## src/rtl/muldiv_ctrl.sv

```systemverilog
// rtl/muldiv_ctrl.sv - E-stage multiply/divide sequencer owning HI/LO
module muldiv_ctrl #(
  parameter bit          BYPASS    = 1'b1,
  parameter logic [31:0] HILO_INIT = 32'h0
) (
  input  logic        clk,
  input  logic        reset,
  input  logic        e_valid,
  input  logic        e_kill,
  input  logic [3:0]  e_md_op,
  input  logic [31:0] e_rs,
  input  logic [31:0] e_rt,
  output logic [31:0] md_rdata,
  output logic        md_stall,
  output logic        md_busy,
  output logic [31:0] mdu_src0,
  output logic [31:0] mdu_src1,
  output logic [1:0]  mdu_op,
  output logic        mdu_sign,
  output logic        mdu_in_valid,
  input  logic        mdu_in_ready,
  output logic        mdu_out_ready,
  input  logic        mdu_out_valid,
  input  logic [31:0] mdu_res0,
  input  logic [31:0] mdu_res1
);

  localparam logic [3:0] OP_MULT  = 4'd1;
  localparam logic [3:0] OP_MULTU = 4'd2;
  localparam logic [3:0] OP_DIV   = 4'd3;
  localparam logic [3:0] OP_DIVU  = 4'd4;
  localparam logic [3:0] OP_MFHI  = 4'd5;
  localparam logic [3:0] OP_MFLO  = 4'd6;
  localparam logic [3:0] OP_MTHI  = 4'd7;
  localparam logic [3:0] OP_MTLO  = 4'd8;

  typedef enum logic {ST_IDLE, ST_WAIT} state_t;

  state_t      state;
  logic [31:0] hi, lo;

  logic is_arith, is_mul, is_mf, is_mt, is_real;
  logic issue, bypass_hit, mt_write;

  assign is_arith = (e_md_op >= OP_MULT) && (e_md_op <= OP_DIVU);
  assign is_mul   = (e_md_op == OP_MULT) || (e_md_op == OP_MULTU);
  assign is_mf    = (e_md_op == OP_MFHI) || (e_md_op == OP_MFLO);
  assign is_mt    = (e_md_op == OP_MTHI) || (e_md_op == OP_MTLO);
  assign is_real  = (e_md_op != 4'd0) && (e_md_op <= OP_MTLO);

  assign issue      = (state == ST_IDLE) && e_valid && !e_kill && is_arith && mdu_in_ready;
  assign bypass_hit = BYPASS && (state == ST_WAIT) && mdu_out_valid;

  assign mdu_in_valid  = issue;
  assign mdu_op        = issue ? (is_mul ? 2'b01 : 2'b10) : 2'b00;
  assign mdu_sign      = issue && ((e_md_op == OP_MULT) || (e_md_op == OP_DIV));
  assign mdu_src0      = e_rs;
  assign mdu_src1      = e_rt;
  assign mdu_out_ready = (state == ST_WAIT);
  assign md_busy       = (state == ST_WAIT);

  // Only an MF can slip past WAIT, and only when it can take the result off the unit's bus.
  assign md_stall = e_valid && is_real &&
                    (((state == ST_WAIT) && !(is_mf && bypass_hit)) ||
                     ((state == ST_IDLE) && is_arith && !mdu_in_ready));

  assign mt_write = e_valid && !e_kill && is_mt && !md_stall;

  always_comb begin
    md_rdata = 32'h0;
    if (is_mf) begin
      if (bypass_hit) md_rdata = (e_md_op == OP_MFHI) ? mdu_res1 : mdu_res0;
      else            md_rdata = (e_md_op == OP_MFHI) ? hi : lo;
    end
  end

  // MT always stalls in WAIT, so it can never collide with the completion write.
  always_ff @(posedge clk) begin
    if (reset) begin
      state <= ST_IDLE;
      hi    <= HILO_INIT;
      lo    <= HILO_INIT;
    end else begin
      case (state)
        ST_IDLE: begin
          if (issue) state <= ST_WAIT;
          if (mt_write) begin
            if (e_md_op == OP_MTHI) hi <= e_rs;
            else                    lo <= e_rs;
          end
        end
        ST_WAIT: begin
          if (mdu_out_valid) begin
            hi    <= mdu_res1;
            lo    <= mdu_res0;
            state <= ST_IDLE;
          end
        end
        default: state <= ST_IDLE;
      endcase
    end
  end

endmodule

```

## config.mk

```make
export PLATFORM = ihp-sg13g2
export DESIGN_NAME = muldiv_ctrl
export DESIGN_NICKNAME = d
export VERILOG_FILES = /design/src/rtl/muldiv_ctrl.sv
export SDC_FILE = /design/constraint.sdc
export NUM_CORES = 1
export LEC_CHECK = 0
export BUFFER_PORTS_ARGS = -buffer_cell sg13g2_buf_2
export CORE_UTILIZATION = 50
export CTS_BUF_LIST = sg13g2_buf_8
export CTS_CLUSTER_SIZE = 7
export DETAILED_ROUTE_END_ITERATION = 8
export GPL_TIMING_DRIVEN = 0
export PLACE_DENSITY = 0.83
export SLEW_MARGIN = 20
export SYNTH_ARGS = -nofsm -noshare
export SYNTH_HDL_FRONTEND = slang
export SYNTH_SLANG_ARGS = --single-unit
```

## constraint.sdc

```tcl
create_clock -name clk -period 2.7 [get_ports clk]
set_clock_uncertainty 0.1 [all_clocks]
set_input_delay 0 -clock clk [delete_from_list [all_inputs] [get_ports clk]]
set_output_delay 0 -clock clk [all_outputs]
set_load 0.02 [all_outputs]
```

### After elaboration in Yosys (flattened, before gate mapping)

Cells that the tools add are included.

* flip-flop bits (word level): 65
* logic and storage cells: 64

* magnitude comparators: 3
* equal/unequal tests: 11
* bitwise logic cells: 1
* reduce and logical (&&, ||, !) cells: 29
* multiplexer cells: 17

Operator list (number)
* 2-to-1 mux 32 bit: 10
* one-hot mux 32 bit (2 select lines): 2
* logical AND 1 bit: 17
* equality test 4 x 3 -> 1 bit, second input constant: 3
* equality test 4 x 2 -> 1 bit, second input constant: 2
* inequality test 2 bit, second input constant: 4
* AND reduction 3 bit: 2
* logical OR 1 bit: 5
* equality test 4 x 1 -> 1 bit, second input constant: 1
* equality test 4 bit, second input constant: 1
* >= comparator 4 x 1 -> 1 bit, second input constant: 1
* less-or-equal comparator 4 x 3 -> 1 bit, second input constant: 1
* less-or-equal comparator 4 bit, second input constant: 1
* logical NOT 1 bit: 4
* 2-to-1 mux 2 bit: 2
* nonzero test 4 bit: 1
* 2-to-1 mux 1 bit: 2
* one-hot mux 1 bit (2 select lines): 1
* inverter 1 bit: 1

### Logic depth before layout (Yosys ltp)

Gate-level depths: netlist (run 1).

* depth in word-level cells: 11
* mapped depth: 7
* depth with buffers taken out: 5

### Worst setup path after synthesis (run 1)

OpenSTA, ideal clock, no wires.

* path type: flip-flop to flip-flop
* from: register state, in the netlist md_busy
* to: register hi[0]
* period minus slack after synthesis: 1107 ps
* cell stages (with the launch flop): 7
* data arrival time: 869 ps
* setup time: 138 ps
* path buffers: 3
* path slack: 1593 ps
* data required time: 2462 ps
* cells stage by stage: dfrbpq_1 > and2_1 > buf_2 > buf_8 > buf_1 > nor2_1 > a221oi_1

* longest elaborated chain between the ends: 10
* elaborated cells between the ends (all ways): 16

RTL lines
* from (decl): RTL line 39 `state_t state;`
* from (signal assigned): RTL line 80 `state <= ST_IDLE;`
* from (signal assigned): RTL line 86 `if (issue) state <= ST_WAIT;`
* from (signal assigned): RTL line 96 `state <= ST_IDLE;`
* logical AND 1 bit: RTL line 52 `assign bypass_hit = BYPASS && (state == ST_WAIT) && mdu_out_valid;`
* logical AND 1 bit: RTL line 64 `(((state == ST_WAIT) && !(is_mf && bypass_hit)) ||`
* logical NOT 1 bit: RTL line 64
* logical AND 1 bit: RTL line 64
* logical OR 1 bit: RTL line 64
* logical AND 1 bit: RTL line 63 `assign md_stall = e_valid && is_real &&`
* logical NOT 1 bit: RTL line 67 `assign mt_write = e_valid && !e_kill && is_mt && !md_stall;`
* logical AND 1 bit: RTL line 67
* inequality test 2 bit (no source line)
* AND reduction 3 bit (no source line)
* to (signal assigned): RTL line 88 `if (e_md_op == OP_MTHI) hi <= e_rs;`
* to (signal assigned): RTL line 94 `hi <= mdu_res1;`
* to (decl): RTL line 40 `logic [31:0] hi, lo;`

Parallel ways exist; a longest one is shown, timed or not.
A chain may end at the register's enable or synchronous reset.

### Final worst setup path (run 1)

* from: register state, in the netlist md_busy
* to: register lo[14]

* longest elaborated chain between the ends: 10
* elaborated cells between the ends (all ways): 16

RTL lines
* logical AND 1 bit: RTL line 52
* logical AND 1 bit: RTL line 64
* logical NOT 1 bit: RTL line 64
* logical AND 1 bit: RTL line 64
* logical OR 1 bit: RTL line 64
* logical AND 1 bit: RTL line 63
* logical NOT 1 bit: RTL line 67
* logical AND 1 bit: RTL line 67
* inequality test 2 bit (no source line)
* AND reduction 3 bit (no source line)
* to (signal assigned): RTL line 89 `else lo <= e_rs;`
* to (signal assigned): RTL line 95 `lo <= mdu_res0;`
* to (decl): RTL line 40

Parallel ways exist; a longest one is shown, timed or not.

==> metrics.md, run 1 <==
| Metric | Value |
|---|---|
| Status | finished with violations |
| Failing checks | max-fanout violations |
| Final period util | 83.1% |
| CP Cell Sequence | buf_4 -> buf_1 -> buf_4 -> buf_1 -> buf_1 -> buf_1 -> a21oi_1 -> dlygate4sd3_1 -> a221oi_1 |
| Metal3 WL | 12400 um |
| GRT Total Usage | between 10% and 20% |
| HP Class | in -> reg |
| Total wire length | 31000 um |
| Clock Sinks | 65 |
| Max-Cap Viols | 0 |
| Hold path startpoint | e_rs[18] |
| Critical path buffers and inverters | 7 |
| Initial antenna violation count | 0 |
| #FFs+latches synth | 65 |
| Syn Inst Count | 507 |
| H-tree depth | 4 |
| Post-DP Area | 11100 sq um |
| Die height | around 160 um |
| Crit path capture type | flop |
| Vias | approximately 6000 |
| Vias in the first global route | approximately 6000 |
| Final ANT Viol Nets | 0 |
| Worst-path fanout max | 8 |
| Core area | 16700 sq um |
| Worst path arrival time | 2.22 ns |
| CTS tree | built |
| DR WL/cell | ~32 um |
| Total grt overflow | 0 |
| Sequential area share after synthesis | about 38% |
| Layout area overhead | 61.7% |
| VDD IR max | ~2900 uV |
| CTS Buf Count | 17 |
| Crit-path slowest cell | dlygate4sd3_1 |
| Hold Path Depth | 4 |
| Core Util, Final | about 82% |
| Finished Cell Area | ~14000 sq um |
| Worst endpoint required time | 2.68 ns |
| Largest net degree at the start of global routing | 17 |
| Power, Total | ~2600 uW |
| Max Buffers Root-to-Sink | 2 |
| Reg-to-Reg Start | md_busy$_SDFF_PP0_ |
| First-pass GRT wire length | 45300 um |
| Synthesized cell area | around 8400 sq um |
| Slew Limit Fails | 0 |
| Post-Layout Cell Count | ~1000 |
| DRT iter0 DRCs | 566 |
| Dpl cells | 822 |
| Clock latency on the worst-skew pair | 0.22 ns |
| Share of layout cells above drive strength 1 | 25.9% |
| # IOs | approximately 240 |
| Initial core utilization | between 50% and 60% |
| Max incr delay on CP | about 0.42 ns |
| Setup_tns | 0 ns |
| Max-fanout violation count | 1 |
| DR DRC count | 0 |
| Cell mode on critical path | buf_1 |
| Leak Pwr | approximately 0.33 uW |
| Fin. Hold Viols | 0 |
| Vias per inst | 6.12 |
| # Taps | 0 |
| Final nets | approximately 1100 |
| Synth cell types | 28 |
| Slew HR | between 80 and 90% |
| Setup CP Type | reg -> reg |
| DIE AREA | 27200 sq um |
| Worst R2R Path Depth | 9 |
| Endpoints failing setup | 0 |
| IO Port Bufs | between 200 and 250 |
| Worst Setup SP | md_busy$_SDFF_PP0_ |
| Crit path launch type | flop |
| Num rows | 34 |
| RSZ-0062 raised after global routing | false |
| Clock-pin slew on the worst setup and hold paths | 0.03 ns |
| DRT Metal2 WL | around 15000 um |
| Metal4 wire len | between 3000 and 4000 um |
| Root Driver | buf_8 |
| DR pass1 iterations | 5 |
| Final Critical Period | ~2.2 ns |
| Post-DP HPWL | between 20000 and 25000 um |
| PwrDens | around 190 nW/um^2 |
| Inserted Diodes | 0 |
| Yosys synthesis warning count | 1 |
| Mean post-synth cell area | between 15 and 20 sq um |
| Max frequency | around 0.45 GHz |
| Family with the most delay on the worst path | buffers and inverters |
| Post_cts resized | 0 |
| GPL Wtd Cong | around 0.57 |
| Die width | approximately 160 um |
| Worst slew pin tran | ~0.44 ns |
| Stages on worst setup path | 9 |
-- cells in the final DEF, fill, tap and decap left out --
cell type	n
buf_2	215
buf_1	136
dlygate4sd3_1	127
nor2_1	67
nor2b_1	66
a21oi_1	66
dfrbpq_1	65
tiehi	65
a221oi_1	64
mux4_1	32
buf_8	22
inv_1	18
buf_4	10
nand2_1	5
and2_1	4
buf_16	3
xnor2_1	2
nand4_1	2
nand2_2	2
nor2b_2	1
mux2_1	1
nand3_1	1
nor4_1	1
nand2b_1	1
nand3b_1	1
a22oi_1	1
nor3_1	1
o21ai_1	1
nor3_2	1
-- kinds of logic after synthesis --
group | synth area share (%)
xor+xnor | 0.344
buf+inv | 13.7
flops | 37.7
compound gates | 18.3
simple gates | 15.2
other cells | 0.0859
mux | 14.7
-- metal layers --
layer | vias to the layer above | part of all wire (%) | track usage, %
Metal5 | - | 0.30 | 0.0400
Metal2 | 2791 | 49 | 40.1
Metal4 | 13 | 11 | 2.45
Metal1 | 2755 | - | -
Metal3 | 444 | 40 | 20.6
-- where the power goes --
part / total, uW / switching, uW / internal, uW
Combinational: 453 / 192 / 261
Sequential: 1340 / 8.53 / 1330
Clock: 784 / 310 / 474
Total: 2580 / 510 / 2070
-- through the flow --
| stage | hold slack (ns) | worst slack, ns |
|---|---|---|
| after CTS | 0.0000311 | 0.560 |
| after detailed placement | 0.0391 | 0.924 |
| after floorplan | -0.0355 | 1.59 |
| final | 0.0223 | 0.456 |
| after global placement | 0.0397 | 1.40 |
| after global routing | 0.0102 | 0.325 |
-- sequential cells by signal (all words and copies together) (netlist names) --
| name | count |
|---|---|
| hi | 32 |
| lo | 32 |
| md_busy | 1 |
-- area by class of cell --
type | count | area, sq um
Timing Repair Buffer | 378 | 4270
Sequential cell | 65 | 3180
Fill cell | 594 | 3000
Clock inverter | 15 | 81.6
Tie cell | 65 | 472
Multi-Input combinational cell | 320 | 4100
Buffer | 118 | 1140
Inverter | 3 | 16.3
Clock buffer | 17 | 401
-- path summary, 6_finish.rpt --
kind | end | slack (ns)
max | lo[14]$_SDFFE_PP0P_ | 0.46
max reg2reg | lo[14]$_SDFFE_PP0P_ | 0.46
min | lo[18]$_SDFFE_PP0P_ | 0.02
min reg2reg | hi[11]$_SDFFE_PP0P_ | 0.24
-- worst register-to-register path, delay by kind of cell (launching register included) --
family | cells | stage delay [ns]
buffers and inverters | 7 | 1.46
AO/OA/AOI/OAI | 2 | 0.30
flip-flops | 1 | 0.23
-- cell usage after synthesis --
cell type,n,area share [%]
a21oi_1,66,7.1
a221oi_1,64,11
a22oi_1,1,0.13
and2_1,4,0.43
buf_1,90,7.7
buf_16,3,1.6
buf_2,10,1.1
buf_4,10,1.7
buf_8,5,1.4
dfrbpq_1,65,38
inv_1,3,0.19
mux2_1,1,0.21
mux4_1,32,14
nand2_1,5,0.43
nand2_2,2,0.26
nand2b_1,1,0.11
nand3_1,1,0.11
nand3b_1,1,0.15
nand4_1,2,0.26
nor2_1,67,5.8
nor2b_1,66,7.1
nor2b_2,1,0.15
nor3_1,1,0.11
nor3_2,1,0.19
nor4_1,1,0.13
o21ai_1,1,0.11
tiehi,1,0.086
xnor2_1,2,0.34
-- repair_timing --
item | in CTS | in global routing
setup buffers | 0 | 0
endpoints found under the setup margin | 0 | 0
endpoints found under the hold margin | 65 | 0
hold buffers | 127 | 0
(Power assumes the default switching activity.)
==> inputs of run 2 (changes only) <==
- ABC_AREA: not set -> 1
- PLACE_DENSITY: 0.83 -> 0.8
- clock period: 2.7 -> 2.31 ns (I/O delays scaled with it)
==> run 2 against run 1 <==
Effect of this change:
- the flow still finishes with violations (max-fanout violations)
- flip-flop and latch count unchanged
- global-route usage is 1.6 points lower
- die area rose by 16%
- hold slack got worse by 0.0099 ns
- clock power grew 17%
- combinational power grew 14%
- utilization decreased by 11 points
- sequential power up 16%
- largest power group unchanged
- highest routed layer unchanged
==> metrics.md, run 2 <==
| Metric | Value |
|---|---|
| Status | finished with violations |
| Failing checks | max-fanout violations |
| Die height | 178 um (+7.6%) |
| # Taps | 0 (unchanged) |
| Worst endpoint required time | 2.32 ns (-0.36 ns) |
| Metal3 WL | 13500 um (+9.5%) |
| Layout area overhead | 39.3% |
| DRT Metal2 WL | 16000 um (+5.4%) |
| VDD IR max | 3940 uV (+38%) |
| DR DRC count | 0 (unchanged) |
| Total wire length | 31700 um (+2.2%) |
| Clock Sinks | 65 (unchanged) |
| Power, Total | 2990 uW (+16%) |
| Final Critical Period | 2.06 ns (-0.187 ns) |
| Synth top area share | 31.4% (-6.3 points) |
| GPL Wtd Cong | 0.566 (-0.84%) |
| Initial antenna violation count | 0 (unchanged) |
| GRT Total Usage | 13.6% (-1.6 points) |
| Cell mode on critical path | buf_1 |
| DIE AREA | 31500 sq um (+16%) |
| Post-DP Area | 12900 sq um (+17%) |
| Layout filler cell count | 1000 (+68%) |
| #FFs+latches synth | 65 (unchanged) |
| Vias in the first global route | 6829 (+14%) |
| Yosys synthesis warning count | 1 (unchanged) |
| Initial core utilization | 51.1% (+0.39 points) |
| Core area | 19900 sq um (+19%) |
| IO Port Bufs | 208 (+1.5%) |
| Metal4 wire len | 2200 um (-36%) |
| Worst path arrival time | 2.07 ns (-0.15 ns) |
| DRT iter0 DRCs | 456 (-19%) |
| Die width | 178 um (+7.6%) |
| Inserted Diodes | 0 (unchanged) |
| Sequential area share after synthesis | 31.4% (-6.3 points) |
| Leak Pwr | 0.465 uW (+43%) |
| CP Cell Sequence | buf_4 -> buf_1 -> nand2_2 -> nand2_2 -> buf_8 -> buf_1 -> buf_8 -> buf_1 -> nand3_1 -> nand2_1 -> nor2b_2 |
| Final nets | 1348 (+22%) |
| Worst slew pin tran | 0.364 ns (-0.0802 ns) |
| Max Buffers Root-to-Sink | 2 (unchanged) |
| Syn Inst Count | 815 (+61%) |
| Max-Cap Viols | 0 (unchanged) |
| Synth cell types | 22 (-21%) |
| Setup_tns | 0 ns (unchanged) |
| Max incr delay on CP | 0.30 ns (-0.12 ns) |
| Multiplexer share of the synthesized area | 0% (-15 points) |
| Slew HR | 85.5% (+3.2 points) |
| Crit-path slowest cell | buf_1 |
| Vias | 6588 (+9.7%) |
| Worst-path fanout max | 8 (unchanged) |
| Dominant cells by area after synthesis | dfrbpq_1, a21oi_1, nand3_1 |
| RSZ-0062 raised after global routing | false |
| # IOs | 241 (unchanged) |
| Num rows | 37 (+8.8%) |
| DR WL/cell | 26.0 um (-18%) |
| Synth top cells by count | a21oi_1, nand3_1, buf_1 |
| Final period util | 89.0% (+5.9 points) |
| Most frequent cells in the layout | buf_2, buf_1, a21oi_1 |
| First-pass GRT wire length | 48000 um (+6.0%) |
| Post-synthesis compound-gate area fraction | 15.2% (-3.1 points) |
| Final ANT Viol Nets | 0 (unchanged) |
| Setup CP Type | reg -> reg |
| Cell accounting for the most synthesized area | dfrbpq_1 |
| Main combinational cell family by area after synthesis | simple AND/OR/NAND/NOR gates |
| Crit path launch type | flop |
| Synth Flop Type | dfrbpq_1 |
| Count leader, synth | a21oi_1 |
| Finished Cell Area | 14100 sq um (+3.5%) |
| Worst slack at placement | 0.313 ns (-0.611 ns) |
| Vias per inst | 5.39 (-12%) |
| Post-DP HPWL | 25600 um (+21%) |
| CTS tree | built |
| Share of layout cells above drive strength 1 | 31.4% (+5.5 points) |
| Fin. Hold Viols | 0 (unchanged) |
| Crit path capture type | flop |
| Slew Limit Fails | 0 (unchanged) |
| Endpoints failing setup | 0 (unchanged) |
| Root Driver | buf_8 |
| Synthesized cell area | 10200 sq um (+20%) |
| Xor-xnor portion of the synthesized cell area | 0.143% (-0.20 points) |
| H-tree depth | 4 (unchanged) |
| Mean post-synth cell area | 12.5 sq um (-25%) |
| Clock-pin slew on the worst setup and hold paths | 0.03 ns (about the same) |
| DR pass1 iterations | 4 (-1) |
| Commonest non-fill, non-tap cell in the layout | buf_2 |
| Largest net degree at the start of global routing | 17 (unchanged) |
| Max frequency | 0.486 GHz (+9.1%) |
| Final worst slack | 0.253 ns (-0.203 ns) |
| Post_cts resized | 0 (unchanged) |
| Total grt overflow | 0 (unchanged) |
| Max-fanout violation count | 1 (unchanged) |
| Simple-Gate Fraction of Synth Area | 39.2% (+24 points) |
| PwrDens | 211 nW/um^2 (+12%) |
| HP Class | in -> reg |
| Clock latency on the worst-skew pair | 0.23 ns (about the same) |
| CTS Buf Count | 17 (unchanged) |
| Core Util, Final | 71.2% (-11 points) |
-- run 2: changes by cell type in the layout (fill, tap and decap cells not counted), moves of 35 or more --
cell	change
dlygate4sd3_1	-83
nand2_2	+36
inv_1	+42
a221oi_1	-64
o21ai_1	+35
nand2b_1	+63
nor2b_2	+59
nand3_1	+97
a21oi_1	+68
nor2_1	-62
nand2_1	+67
-- run 2: critical path: cells and delay by family, from the launching register on --
kind / cells / cell delay, ns
flops: 1 / 0.22
simple gates: 5 / 0.55
buf+inv: 6 / 1.09
-- run 2: cells by family after synthesis --
family | after synthesis
other cells | 1
flops | 65
xor+xnor | 1
compound gates | 170
simple gates | 405
buf+inv | 173
-- run 2: metrics by stage --
step,std cells,hold WS [ns]
floorplan,879,-0.0473
global placement,1087,0.0222
detailed placement,1147,0.0265
CTS,1223,0.000911
global route,1223,0.00920
finish,1223,0.0123
-- run 2: routing by layer --
metal,vias up,GRT usage (%),share of wire (%)
Metal3,297,20.7,43
Metal5,-,0,0.076
Metal2,2922,34.3,50
Metal4,10,0.962,6.9
Metal1,3359,-,-
-- run 2: area by class of cell --
cell class	count	area (sq um)	area share, %
clock buffer	17	401	2.84
sequential	65	3180	22.5
inverter	48	270	1.91
tie	65	472	3.34
clock inverter	15	81.6	0.577
timing repair buffer	312	3040	21.5
multi-input combinational	576	5530	39.1
buffer	125	1160	8.20
-- run 2: final timing paths --
| path | startpoint | endpoint | slack, ns | cells past startpoint |
|---|---|---|---|---|
| worst min-delay path | mdu_res0[24] | lo[24]$_SDFFE_PP0P_ | 0.01 | 5 |
| worst min register to register | hi[26]$_SDFFE_PP0P_ | hi[26]$_SDFFE_PP0P_ | 0.25 | 2 |
| worst max-delay path | md_busy$_SDFF_PP0_ | lo[6]$_SDFFE_PP0P_ | 0.25 | 11 |
| worst max register to register | md_busy$_SDFF_PP0_ | lo[6]$_SDFFE_PP0P_ | 0.25 | 11 |
-- run 2: where the power goes --
group	switching [uW]	internal (uW)	total [uW]
logic	265	253	518
clock network	360	554	914
registers	3.89	1550	1550
total	628	2360	2990
-- run 2: timing repair --
item,4_1_cts,5_1_grt
setup buffers,0,0
hold buffers,44,0
endpoints found under the hold margin,44,0
==> inputs of run 3 (changes only) <==
- PLACE_DENSITY: 0.8 -> 0.87
==> run 3 against run 2 <==
Effect of this change:
- the run still ends with max-fanout violations unresolved
- clock-buffer cell count stayed put
- first-iteration DRC count is 21% higher
- maximum frequency hardly changed
- flip-flop and latch count stayed put
- clock power is 0.7% lower
- power is 0.33% lower
- largest cell class unchanged
==> metrics.md, run 3 (synthesis results as in run 2) <==
| Metric | Value |
|---|---|
| Max-Cap Viols | 0 (unchanged) |
| Metal4 wire len | 3070 um (+40%) |
| Total wire length | 32600 um (+2.8%) |
| Crit-path slowest cell | buf_1 |
| Num rows | 37 (unchanged) |
| Post-DP HPWL | 26200 um (+2.5%) |
| Worst path arrival time | 2.07 ns (about the same) |
| Vias per inst | 5.57 (+3.4%) |
| Worst slew pin tran | 0.319 ns (-0.0453 ns) |
| Final worst slack | 0.253 ns (+0.0000200 ns) |
| PwrDens | 212 nW/um^2 (+0.48%) |
| Worst slack at placement | 0.346 ns (+0.0327 ns) |
| Status | finished with violations |
| Setup CP Type | reg -> reg |
| Worst-path fanout max | 8 (unchanged) |
| Largest net degree at the start of global routing | 17 (unchanged) |
| Crit path capture type | flop |
| Initial antenna violation count | 0 (unchanged) |
| Failing checks | max-fanout violations |
| Most frequent cells in the layout | buf_2, buf_1, a21oi_1 |
| Share of layout cells above drive strength 1 | 31.6% (+0.18 points) |
| Max frequency | 0.486 GHz (about the same) |
| Max incr delay on CP | 0.27 ns (-0.03 ns) |
| Post-Layout Cell Count | 1216 (-0.57%) |
| Crit path launch type | flop |
| Initial core utilization | 51.1% (unchanged) |
| Final period util | 89.0% (about the same) |
| CTS tree | built |
| Die height | 178 um (unchanged) |
| DR WL/cell | 26.8 um (+3.4%) |
| Vias in the first global route | 6825 (-0.059%) |
| DR pass1 iterations | 5 (+1) |
| Metal3 WL | 13600 um (+0.64%) |
| Fin. Hold Viols | 0 (unchanged) |
| GRT Total Usage | 13.9% (+0.27 points) |
| HP Class | in -> reg |
| Final ANT Viol Nets | 0 (unchanged) |
| Layout filler cell count | 960 (-4.0%) |
| Max Buffers Root-to-Sink | 2 (unchanged) |
| Leak Pwr | 0.479 uW (+3.0%) |
| CP Cell Sequence | buf_4 -> buf_1 -> nand2_2 -> nand2_2 -> buf_8 -> buf_1 -> buf_8 -> buf_1 -> nand3_1 -> nand2_1 -> nor2b_2 |
| First-pass GRT wire length | 48600 um (+1.3%) |
| Layout area overhead | 38.2% |
| H-tree depth | 4 (unchanged) |
| RSZ-0062 raised after global routing | false |
| Slew Limit Fails | 0 (unchanged) |
| Endpoints failing setup | 0 (unchanged) |
| Inserted Diodes | 0 (unchanged) |
| Critical path buffers and inverters | 6 (unchanged) |
| # Post-CTS Setup Buffers | 0 (unchanged) |
| Slew HR | 87.3% (+1.8 points) |
| Total grt overflow | 0 (unchanged) |
| Final nets | 1341 (-0.52%) |
| Clock-pin slew on the worst setup and hold paths | 0.03 ns (about the same) |
| Max-fanout violation count | 1 (unchanged) |
| Setup_tns | 0 ns (unchanged) |
| Die width | 178 um (unchanged) |
| Cell mode on critical path | buf_1 |
| Family with the most delay on the worst path | buffers and inverters |
| CTS Buf Count | 17 (unchanged) |
| DIE AREA | 31500 sq um (unchanged) |
| GPL Wtd Cong | 0.559 (-1.3%) |
| Final Critical Period | 2.06 ns (-0.0000200 ns) |
| Post_cts resized | 0 (unchanged) |
| # Taps | 0 (unchanged) |
| # IOs | 241 (unchanged) |
| DR DRC count | 0 (unchanged) |
| VDD IR max | 3550 uV (-9.9%) |
| Clock latency on the worst-skew pair | 0.22 ns (about the same) |
| Worst endpoint required time | 2.32 ns (about the same) |
| Vias | 6771 (+2.8%) |
| Clock Sinks | 65 (unchanged) |
| Commonest non-fill, non-tap cell in the layout | buf_2 |
| Root Driver | buf_8 |
| Core area | 19900 sq um (unchanged) |
| Dpl cells | 1147 (unchanged) |
| IO Port Bufs | 208 (unchanged) |
| DRT Metal2 WL | 15900 um (-0.28%) |
| DRT iter0 DRCs | 554 (+21%) |
[run 3: through the flow]
step	area (sq um)	util [%]	hold WS [ns]	total power, uW
after floorplan	10600	-	-0.0473	1840
after global placement	12500	62.9	0.0242	2000
after detailed placement	12900	65.1	0.0250	2030
after CTS	14000	70.6	0.000202	2970
after global routing	14000	70.6	0.0100	3070
final	14000	70.6	0.00980	2980
[run 3: worst paths after layout]
kind / start / end / slack (ns) / depth (start not counted)
max: md_busy$_SDFF_PP0_ / hi[13]$_SDFFE_PP0P_ / 0.25 / 11
min: mdu_res0[8] / lo[8]$_SDFFE_PP0P_ / 0.01 / 5
max reg2reg: md_busy$_SDFF_PP0_ / hi[13]$_SDFFE_PP0P_ / 0.25 / 11
min reg2reg: hi[28]$_SDFFE_PP0P_ / hi[28]$_SDFFE_PP0P_ / 0.26 / 2
[run 3: area by class of cell]
class                           instances  area (sq um)  area share (%)
Buffer                                125          1160            8.27
Clock inverter                         15          81.6           0.582
Clock buffer                           17           401            2.86
Sequential cell                        65          3180            22.7
Timing Repair Buffer                  305          2930            20.9
Multi-Input combinational cell        576          5530            39.4
Inverter                               48           270            1.93
Tie cell                               65           472            3.36
[run 3: power breakdown]
group          internal [uW]  total [uW]  switching, uW
clock network            554         908            354
registers               1550        1560           4.28
logic                    246         513            267
total                   2350        2980            625
[run 3: metal layers]
layer | track usage, % | part of all wire [%]
Metal4 | 2.63 | 9.4
Metal3 | 20.7 | 42
Metal5 | 0 | 0.018
Metal2 | 33.9 | 49
[run 3: what timing repair did]
item,CTS,global route
endpoints found under the setup margin,0,0
hold endpoints to repair,37,0
hold buffers,37,0
[run 3: worst reg2reg max path: cells and delay by family, from the launching register on]
family	cells	stage delay, ns
buf+inv	6	1.05
simple gates	5	0.58
flops	1	0.22
